--- src/rtl/mem_stage_if.sv ---
// Data-memory request/acknowledge bus between the memory stage and the data memory.
interface mem_stage_if;
    logic        DmemReq;
    logic        DmemWe;
    logic [31:0] DmemAddr;
    logic [31:0] DmemWdata;
    logic [3:0]  DmemBe;
    logic [31:0] DmemRdata;
    logic        DmemAck;

    modport master (
        output DmemReq, DmemWe, DmemAddr, DmemWdata, DmemBe,
        input  DmemRdata, DmemAck
    );

    modport slave (
        input  DmemReq, DmemWe, DmemAddr, DmemWdata, DmemBe,
        output DmemRdata, DmemAck
    );
endinterface

--- src/rtl/mem_stage.sv ---
// Memory-access pipeline stage: byte/half/word loads and stores over a req/ack bus.
// Optional access watchdog enabled by defining MEM_TIMEOUT_EN.
module mem_stage #(
    parameter int unsigned TIMEOUT_CYCLES = 16
) (
    input  logic              clk,
    input  logic              rst_n,
    input  logic              ExValid_i,
    input  logic [31:0]       ExAluResult_i,
    input  logic [31:0]       ExStoreData_i,
    input  logic              ExMemRead_i,
    input  logic              ExMemWrite_i,
    input  logic [2:0]        ExFunct3_i,
    input  logic              ExRegWrite_i,
    input  logic [4:0]        ExRd_i,
    output logic              MemStall_o,
    mem_stage_if.master       dmem,
    output logic [31:0]       MemResult_o,
    output logic              MemRegWrite_o,
    output logic [4:0]        MemRd_o,
    output logic              MemMisalign_o
`ifdef MEM_TIMEOUT_EN
    ,
    output logic              MemTimeout_o
`endif
);

    if (TIMEOUT_CYCLES < 1 || TIMEOUT_CYCLES > 255) begin : g_bad_timeout
        $error("mem_stage: TIMEOUT_CYCLES must be in 1..255");
    end

    typedef enum logic {IDLE, ACCESS} state_t;

    state_t      state_q, state_d;
    logic [31:0] res_q, res_d;
    logic        rw_q, rw_d;
    logic [4:0]  rd_q, rd_d;
    logic        mis_q, mis_d;
    logic        req_q, req_d;
    logic        we_q, we_d;
    logic [31:0] addr_q, addr_d;
    logic [31:0] wdata_q, wdata_d;
    logic [3:0]  be_q, be_d;
    // Attributes of the outstanding access, captured when it is issued.
    logic [1:0]  off_q, off_d;
    logic [2:0]  f3_q, f3_d;
    logic        ld_q, ld_d;
    logic        rwl_q, rwl_d;
    logic [4:0]  rdl_q, rdl_d;
`ifdef MEM_TIMEOUT_EN
    localparam logic [7:0] TO_LAST = 8'(TIMEOUT_CYCLES - 1);
    logic [7:0]  cnt_q, cnt_d;
    logic        to_q, to_d;
`endif

    logic        memop, aligned;
    logic [1:0]  off;
    logic [3:0]  be_new;
    logic [31:0] wdata_new;
    logic [7:0]  ld_byte;
    logic [15:0] ld_half;
    logic [31:0] ld_data;
    logic        stall;

    assign memop = ExValid_i & (ExMemRead_i | ExMemWrite_i);
    assign off   = ExAluResult_i[1:0];

    // funct3[1:0] gives the size (00 B, 01 H, else W); funct3[2] selects zero extension.
    always_comb begin
        aligned   = 1'b1;
        be_new    = 4'b1111;
        wdata_new = ExStoreData_i;
        case (ExFunct3_i[1:0])
            2'b00: begin
                be_new    = 4'b0001 << off;
                wdata_new = {4{ExStoreData_i[7:0]}};
            end
            2'b01: begin
                aligned   = ~off[0];
                be_new    = 4'b0011 << off;
                wdata_new = {2{ExStoreData_i[15:0]}};
            end
            default: aligned = (off == 2'b00);
        endcase
    end

    assign ld_byte = 8'(dmem.DmemRdata >> {off_q, 3'b000});
    assign ld_half = off_q[1] ? dmem.DmemRdata[31:16] : dmem.DmemRdata[15:0];

    always_comb begin
        case (f3_q[1:0])
            2'b00:   ld_data = {{24{~f3_q[2] & ld_byte[7]}}, ld_byte};
            2'b01:   ld_data = {{16{~f3_q[2] & ld_half[15]}}, ld_half};
            default: ld_data = dmem.DmemRdata;
        endcase
    end

    always_comb begin
        state_d = state_q;
        res_d   = res_q;
        rw_d    = rw_q;
        rd_d    = rd_q;
        mis_d   = 1'b0;
        req_d   = req_q;
        we_d    = we_q;
        addr_d  = addr_q;
        wdata_d = wdata_q;
        be_d    = be_q;
        off_d   = off_q;
        f3_d    = f3_q;
        ld_d    = ld_q;
        rwl_d   = rwl_q;
        rdl_d   = rdl_q;
        stall   = 1'b0;
`ifdef MEM_TIMEOUT_EN
        cnt_d   = cnt_q;
        to_d    = 1'b0;
`endif
        case (state_q)
            IDLE: begin
                if (memop && !aligned) begin
                    rw_d  = 1'b0;
                    mis_d = 1'b1;
                end else if (memop) begin
                    stall   = 1'b1;
                    state_d = ACCESS;
                    req_d   = 1'b1;
                    we_d    = ~ExMemRead_i;
                    addr_d  = {ExAluResult_i[31:2], 2'b00};
                    wdata_d = wdata_new;
                    be_d    = be_new;
                    off_d   = off;
                    f3_d    = ExFunct3_i;
                    ld_d    = ExMemRead_i;
                    rwl_d   = ExRegWrite_i;
                    rdl_d   = ExRd_i;
                    rw_d    = 1'b0;
`ifdef MEM_TIMEOUT_EN
                    cnt_d   = 8'd0;
`endif
                end else begin
                    res_d = ExAluResult_i;
                    rw_d  = ExValid_i & ExRegWrite_i;
                    rd_d  = ExRd_i;
                end
            end
            ACCESS: begin
                rw_d = 1'b0;
                if (dmem.DmemAck) begin
                    state_d = IDLE;
                    req_d   = 1'b0;
                    if (ld_q) begin
                        res_d = ld_data;
                        rw_d  = rwl_q;
                        rd_d  = rdl_q;
                    end
                end else begin
                    stall = 1'b1;
`ifdef MEM_TIMEOUT_EN
                    // Abort releases the pipeline in the same cycle; the instruction is dropped.
                    if (cnt_q == TO_LAST) begin
                        stall   = 1'b0;
                        state_d = IDLE;
                        req_d   = 1'b0;
                        to_d    = 1'b1;
                    end else begin
                        cnt_d = cnt_q + 8'd1;
                    end
`endif
                end
            end
            default: state_d = IDLE;
        endcase
    end

    always_ff @(posedge clk or negedge rst_n) begin
        if (!rst_n) begin
            state_q <= IDLE;
            res_q   <= '0;
            rw_q    <= 1'b0;
            rd_q    <= '0;
            mis_q   <= 1'b0;
            req_q   <= 1'b0;
            we_q    <= 1'b0;
            addr_q  <= '0;
            wdata_q <= '0;
            be_q    <= '0;
            off_q   <= '0;
            f3_q    <= '0;
            ld_q    <= 1'b0;
            rwl_q   <= 1'b0;
            rdl_q   <= '0;
`ifdef MEM_TIMEOUT_EN
            cnt_q   <= '0;
            to_q    <= 1'b0;
`endif
        end else begin
            state_q <= state_d;
            res_q   <= res_d;
            rw_q    <= rw_d;
            rd_q    <= rd_d;
            mis_q   <= mis_d;
            req_q   <= req_d;
            we_q    <= we_d;
            addr_q  <= addr_d;
            wdata_q <= wdata_d;
            be_q    <= be_d;
            off_q   <= off_d;
            f3_q    <= f3_d;
            ld_q    <= ld_d;
            rwl_q   <= rwl_d;
            rdl_q   <= rdl_d;
`ifdef MEM_TIMEOUT_EN
            cnt_q   <= cnt_d;
            to_q    <= to_d;
`endif
        end
    end

    assign MemStall_o     = stall;
    assign dmem.DmemReq   = req_q;
    assign dmem.DmemWe    = we_q;
    assign dmem.DmemAddr  = addr_q;
    assign dmem.DmemWdata = wdata_q;
    assign dmem.DmemBe    = be_q;
    assign MemResult_o    = res_q;
    assign MemRegWrite_o  = rw_q;
    assign MemRd_o        = rd_q;
    assign MemMisalign_o  = mis_q;
`ifdef MEM_TIMEOUT_EN
    assign MemTimeout_o   = to_q;
`endif

endmodule

--- src/flat_wrapper.sv ---
// flat-port wrapper written by rule: the top's interface ports become plain ports
module mem_stage_flat 
#(
    parameter int unsigned TIMEOUT_CYCLES = 16
)
  (clk, rst_n, ExValid_i, ExAluResult_i, ExStoreData_i, ExMemRead_i, ExMemWrite_i, ExFunct3_i, ExRegWrite_i, ExRd_i, MemStall_o, MemResult_o, MemRegWrite_o, MemRd_o, MemMisalign_o, dmem_DmemReq, dmem_DmemWe, dmem_DmemAddr, dmem_DmemWdata, dmem_DmemBe, dmem_DmemRdata, dmem_DmemAck);
  mem_stage_if dmem_i ();
  input  logic clk;
  input  logic rst_n;
  input  logic ExValid_i;
  input  logic [31:0] ExAluResult_i;
  input  logic [31:0] ExStoreData_i;
  input  logic ExMemRead_i;
  input  logic ExMemWrite_i;
  input  logic [2:0] ExFunct3_i;
  input  logic ExRegWrite_i;
  input  logic [4:0] ExRd_i;
  output logic MemStall_o;
  output logic [31:0] MemResult_o;
  output logic MemRegWrite_o;
  output logic [4:0] MemRd_o;
  output logic MemMisalign_o;
  output wire logic [$bits(dmem_i.DmemReq)-1:0] dmem_DmemReq;
  output wire logic [$bits(dmem_i.DmemWe)-1:0] dmem_DmemWe;
  output wire logic [$bits(dmem_i.DmemAddr)-1:0] dmem_DmemAddr;
  output wire logic [$bits(dmem_i.DmemWdata)-1:0] dmem_DmemWdata;
  output wire logic [$bits(dmem_i.DmemBe)-1:0] dmem_DmemBe;
  input wire logic [$bits(dmem_i.DmemRdata)-1:0] dmem_DmemRdata;
  input wire logic [$bits(dmem_i.DmemAck)-1:0] dmem_DmemAck;
  assign dmem_DmemReq = dmem_i.DmemReq;
  assign dmem_DmemWe = dmem_i.DmemWe;
  assign dmem_DmemAddr = dmem_i.DmemAddr;
  assign dmem_DmemWdata = dmem_i.DmemWdata;
  assign dmem_DmemBe = dmem_i.DmemBe;
  assign dmem_i.DmemRdata = dmem_DmemRdata;
  assign dmem_i.DmemAck = dmem_DmemAck;
  mem_stage #(.TIMEOUT_CYCLES(TIMEOUT_CYCLES)) u_core (.clk(clk), .rst_n(rst_n), .ExValid_i(ExValid_i), .ExAluResult_i(ExAluResult_i), .ExStoreData_i(ExStoreData_i), .ExMemRead_i(ExMemRead_i), .ExMemWrite_i(ExMemWrite_i), .ExFunct3_i(ExFunct3_i), .ExRegWrite_i(ExRegWrite_i), .ExRd_i(ExRd_i), .MemStall_o(MemStall_o), .dmem(dmem_i), .MemResult_o(MemResult_o), .MemRegWrite_o(MemRegWrite_o), .MemRd_o(MemRd_o), .MemMisalign_o(MemMisalign_o));
endmodule
--- config.mk ---
export PLATFORM = asap7
export DESIGN_NAME = mem_stage_flat
export DESIGN_NICKNAME = d
export VERILOG_FILES = /design/src/rtl/mem_stage_if.sv /design/src/rtl/mem_stage.sv /design/src/flat_wrapper.sv
export SDC_FILE = /design/constraint.sdc
export NUM_CORES = 1
export LEC_CHECK = 0
export ABC_AREA = 1
export BUFFER_PORTS_ARGS = -buffer_cell BUFx2_ASAP7_75t_R
export CORE_MARGIN = 1.2
export CORE_UTILIZATION = 54
export CORNER = BC
export CTS_BUF_LIST = BUFx4_ASAP7_75t_R
export DETAILED_ROUTE_END_ITERATION = 6
export HOLD_SLACK_MARGIN = 12.0
export PLACE_DENSITY = 0.82
export SLEW_MARGIN = 20
export SYNTH_ARGS = -nofsm -noshare
export SYNTH_HDL_FRONTEND = slang
export SYNTH_SLANG_ARGS = --single-unit
--- constraint.sdc ---
# times in ps, capacitances in fF
create_clock -name clk -period 620 [get_ports clk]
set_clock_uncertainty 20 [all_clocks]
set_input_delay 93 -clock clk [delete_from_list [all_inputs] [get_ports clk]]
set_output_delay 93 -clock clk [all_outputs]
set_load 1 [all_outputs]
# After elaboration in Yosys (flattened, before gate mapping)

Cells that the tools add are included.
W data, S select, Z words.

Register bits after elaboration: 120
Bits of input ports: 111
Output and inout port bits: 110
Word-level logic and storage cells: 73

Equal/unequal tests: 7
Shift operators: 3
Multiplexer cells: 30
Bitwise operators: 10
Reductions and logical operators: 8

Operators with widths:

| kind                  | count |
|---|---|
| $pmux W32 S2          | 3 |
| $mux W32              | 4 |
| $shr A32 B5 Y8        | 1 |
| $mux W5               | 4 |
| $mux W16              | 1 |
| $mux W1               | 12 |
| $pmux W5 S2           | 1 |
| $ne A2 B2 Y1 const B  | 4 |
| $pmux W1 S2           | 4 |
| $pmux W4 S2           | 1 |
| $logic_not A2 Y1      | 3 |
| $reduce_and A3 Y1     | 2 |
| $not A1 Y1            | 5 |
| $and A1 B1 Y1         | 4 |
| $eq A2 B1 Y1 const B  | 2 |
| $reduce_and A4 Y1     | 1 |
| $shl A1 B2 Y4 const A | 1 |
| $shl A2 B2 Y4 const A | 1 |
| $ne A2 B1 Y1 const B  | 1 |
| $logic_and A1 B1 Y1   | 1 |
| $logic_not A1 Y1      | 1 |
| $or A1 B1 Y1          | 1 |

# Longest topological paths before layout

Depth after elaboration: 6
Gate-level depth with buffers: 9
Gate-level depth less buffers: 8

# Worst setup path before layout

OpenSTA, ideal clock, no wires.

Path type: input port to output port
From: input ExFunct3_i[1]
To: output MemStall_o
Arrival time: 240.5 ps
Required time: 507.0 ps
Setup slack: 266.5 ps
Cell stages on the path: 8
Buffers on the path: 3
Cells stage by stage: BUFx4f NOR2x2 AO21x1 NOR2x2 NOR2x2 BUFx4f BUFx2 AO21x1

Word-level cells in the longest chain between the ends: 6
Elaborated cells between the ends (all ways): 7
Classes of those cells: eq/ne: 1; mux: 3; reduce/logical: 3

Ends and longest elaborated chain:

| element                                          | RTL line           | source |
|---|---|---|
| start: declaration                               | flat_wrapper.sv:15 | `input logic [2:0] ExFunct3_i;` |
| $eq A2 B1 Y1 or $logic_not A2 Y1 (tied branches) | mem_stage.sv:73    | `case (ExFunct3_i[1:0])` |
| $pmux W1 S2 *                                    | mem_stage.sv:73    |  |
| $logic_not A1 Y1 *                               | mem_stage.sv:121   | `if (memop && !aligned) begin` |
| $logic_and A1 B1 Y1 *                            | mem_stage.sv:121   |  |
| $mux W1 *                                        | mem_stage.sv:121   |  |
| $pmux W1 S2 *                                    | mem_stage.sv:119   | `case (state_q)` |
| end: declaration                                 | flat_wrapper.sv:18 | `output logic MemStall_o;` |

Mark *: on every way between the ends. The rest lies on a longest branch, timed or not.

# Final worst setup path

From: register u_core.state_q
To: register u_core.res_q[1] (netlist: u_core.MemResult_o[1])

Word-level cells in the longest chain between the ends: 3
Elaborated cells between the ends (all ways): 7
Classes of those cells: eq/ne: 4; mux: 1; bitwise: 1; reduce/logical: 1

Ends and longest elaborated chain:

| element                            | RTL line         | source |
|---|---|---|
| start: declaration                 | mem_stage.sv:34  | `state_t state_q, state_d;` |
| start signal: assignment           | mem_stage.sv:198 | `state_q <= state_d;` |
| $not A1 Y1 (no source line)        | -                |  |
| $ne A2 B2 Y1 (no source line)      | -                |  |
| $reduce_and A4 Y1 (no source line) | -                |  |
| end signal: assignment             | mem_stage.sv:199 | `res_q <= res_d;` |
| end: declaration                   | mem_stage.sv:35  | `logic [31:0] res_q, res_d;` |

Parallel ways exist; a longest one is shown, timed or not.
A chain may end at the register's enable or synchronous reset.

==> metrics.md <==
| Metric | Value |
|---|---|
| Maximum fanout along the worst path | 43 |
| WL/cell | 1.92 microns |
| Die Wd | 16.1 microns |
| DP Wirelength | 1780 microns |
| Die Span Y | 16.1 microns |
| Vias in the first global route | 7104 |
| Synth top area cells | DFFASRHQNx1 (45%), AO21x1 (9.5%), NOR2x1 (8.7%) |
| Max-cap violations | 0 |
| Vias | 7661 |
| Global-route wire length before repair | 3640 microns |
| Crit path DAT | 474 ps |
| Switching share of power | 39.3% |
| Min Hold Slack | 18.3 ps |
| Post-CTS setup buffer count | 0 |
| Final non-filler cell total | 1214 |
| Total Neg Setup Slack | 0 ps |
| Setup violations, final | 0 |
| Register area share after synthesis | 44.7% |
| Yosys warns | 1 |
| Number of buffers created by CTS | 17 |
| Routed Antenna Nets | 0 |
| NumNets Final | 1212 |
| Hold Path Origin | u_core.dmem.DmemBe[0] |
| Post-layout worst setup margin | 166 ps |
| Clk slew on worst S/H paths | 16 ps |
| Final number of hold-violating endpoints | 0 |
| Most common cell in the synthesized netlist | INVx1 |
| Crit path kind | reg2reg |
| Post-cts resize count | 0 |
| Dominant cell type by area after synthesis | DFFASRHQNx1 |
| GR Util All Layers | 10.9% |
| Critical path endpoint category | flip-flop |
| Area grow syn2layout | 23.2% |
| Clock power frac | 17.9% |
| Share of cells above drive strength 1 | 28.5% |
| Gate power share | 43.4% |
| Power Internal | 674 uW |
| Worst Hold Path EP | u_core.dmem.DmemBe[0] |
| ANT cells | 0 |
| Share of flip-flops with an asynchronous set or reset | 100% |
| Detailed-route DRC error count | 0 |
| R2r startpoint | u_core.state_q |
| H-tree Lvls | 4 |
| # rows | 50 |
| Hold Buf Count CTS | 0 |
| Via density | 6.31 |
| RSZ-0062 raised after global routing | no |
| Largest net degree at the start of global routing | 91 |
| CTS root buffer | BUFx4 |
| Dpl ws | 190 ps |
| Mapped Avg Cell Area | 0.129 sq um |
| Die area | 260 sq um |
| Pre-antenna DRT Iters | 3 |
| Hold Path Depth | 1 |
| CP required | 640 ps |
| Worst-Margin Slew | 216 ps |
| Most instantiated cells after synthesis | INVx1 (142), DFFASRHQNx1 (120), AO21x1 (111), NOR2x1 (101), NAND2x1 (78) |
| Final Max Tran Viols | 0 |
| Initial DRC count | 191 |
| Power Density | 8860 nW/um^2 |
| Initial Utilization | 55.1% |
| R2r setup slk | 166 ps |
| DRT Wirelength | 2330 microns |
| Netlist cell types | 27 |
| Grt ovf | 0 |
| Synthesized flop and latch total | 120 |
| Top_reg_cell synth | DFFASRHQNx1 |
| Clock latency on the worst-skew pair | 55 ps |
| Clock Path Buffers | 2 |
| VDD IR max | 2.13 mV |
| Min cycle time layout | 454 ps |
| Reg2Reg Depth | 7 |
| CTS tree | built |
| Synth Cell Area | 102 sq um |
| Leakage | 55.5 nW |
| Port Buffers | 218 |
| Overall power | 1.11 mW |
| Gp weighted congestion | 0.543 |
| Max Freq | 2.20 GHz |
| Sinks on Clock Net | 120 |
| Core Box Area | 184 sq um |
| CP startpoint kind | flip-flop |
| IO Pins | 221 |
| Reg power frac | 38.8% |
| Status | finished clean |
| Post-synth top area share | 44.7% |
| Switching power | 436 uW |
| Period Utilization, post-route | 73.2% |
| Relative slew margins | 32.7% |
| Placed Cells | 1182 |
| Hold Path Class | reg2reg |
| Cells after Synth | 786 |
| Worst reg2reg endpoint | u_core.MemResult_o[1] |
-- how the worst max path moves through the flow --
stage | slack (ps) | depth (start not counted) | startpoint | end
floorplan | 267 | 8 | ExFunct3_i[1] | MemStall_o
global placement | 192 | 7 | u_core.state_q | u_core.MemResult_o[1]
detailed placement | 190 | 7 | u_core.state_q | u_core.MemResult_o[1]
CTS | 187 | 7 | u_core.state_q | u_core.MemResult_o[1]
global route | 148 | 7 | u_core.state_q | u_core.MemResult_o[1]
finish | 166 | 7 | u_core.state_q | u_core.MemResult_o[1]
-- power groups by stage --
stage,Clock [mW],Sequential (mW),Combinational [mW]
floorplan,0,0.421,0.356
global placement,0,0.436,0.478
detailed placement,0,0.437,0.482
CTS,0.200,0.431,0.483
global route,0.209,0.435,0.508
finish,0.198,0.431,0.481
-- cell usage in the layout, fill, tap and decap left out, drive strengths merged, types with 2 or more instances in the layout --
master and count:
BUF 240, INV 159, DFFASRHQN 120, TIEHI 120, AO21 111, NOR2 105
NAND2 78, OAI21 73, AOI21 39, OA21 27, AND2 17, OA211 8
AND3 5, OR2 3, NOR3 2, TIELO 2
-- metrics by stage --
stage	utilization (%)	instance area, sq um
after floorplan	-	107
after global placement	66.4	122
final	67.9	125
after global routing	67.9	125
after detailed placement	66.4	122
after CTS	67.9	125
-- routing by layer --
layer / global-route usage (%) / wire [microns] / vias up
M7: 0 / 0 / -
M6: 0 / 0 / 0
M5: 3.53 / 109 / 0
M4: 5.58 / 333 / 110
M3: 20.5 / 1070 / 520
M2: 24.2 / 812 / 4064
M1: - / - / 2967
-- layout make-up --
class                           count  area [sq um]
Clock buffer                       18          1.84
Clock inverter                     14          1.05
Fill cell                        1088          59.1
Inverter                          145          6.40
Multi-Input combinational cell    473          46.0
Sequential cell                   120          45.5
Tap cell                          100          2.92
Tie cell                          122          5.34
Timing Repair Buffer              222          16.3
-- logic make-up (layout without fill, tap and decap cells) --
logic type | count (synthesis) | count (layout) | synth area share [%]
other | 2 | 122 | 0.0860
flip-flops | 120 | 120 | 44.7
AND/OR/NAND/NOR | 211 | 211 | 18.6
buffers and inverters | 191 | 399 | 9.99
AO/OA/AOI/OAI | 262 | 262 | 26.6
-- state kept, by name, summed over array words and instances, names as in the netlist --
| signal | flops |
|---|---|
| u_core.state_q | 1 |
| u_core.rdl_q | 5 |
| u_core.MemResult_o | 32 |
| u_core.off_q | 2 |
| u_core.MemRegWrite_o | 1 |
| u_core.rwl_q | 1 |
| u_core.ld_q | 1 |
| u_core.MemRd_o | 5 |
| u_core.dmem.DmemAddr | 30 |
| u_core.MemMisalign_o | 1 |
| u_core.dmem.DmemBe | 4 |
| u_core.dmem.DmemWe | 1 |
| u_core.f3_q | 3 |
| u_core.dmem.DmemWdata | 32 |
| u_core.dmem.DmemReq | 1 |
-- critical path: stages, from the launching register on --
cell         delay, ps
DFFASRHQNx1        103
NAND2x1             31
INVx1               11
AND2x2              22
NOR2x2              63
INVx2               93
AO21x1              39
OAI21x1             10
Note: power is estimated with default switching activity, not from simulation.
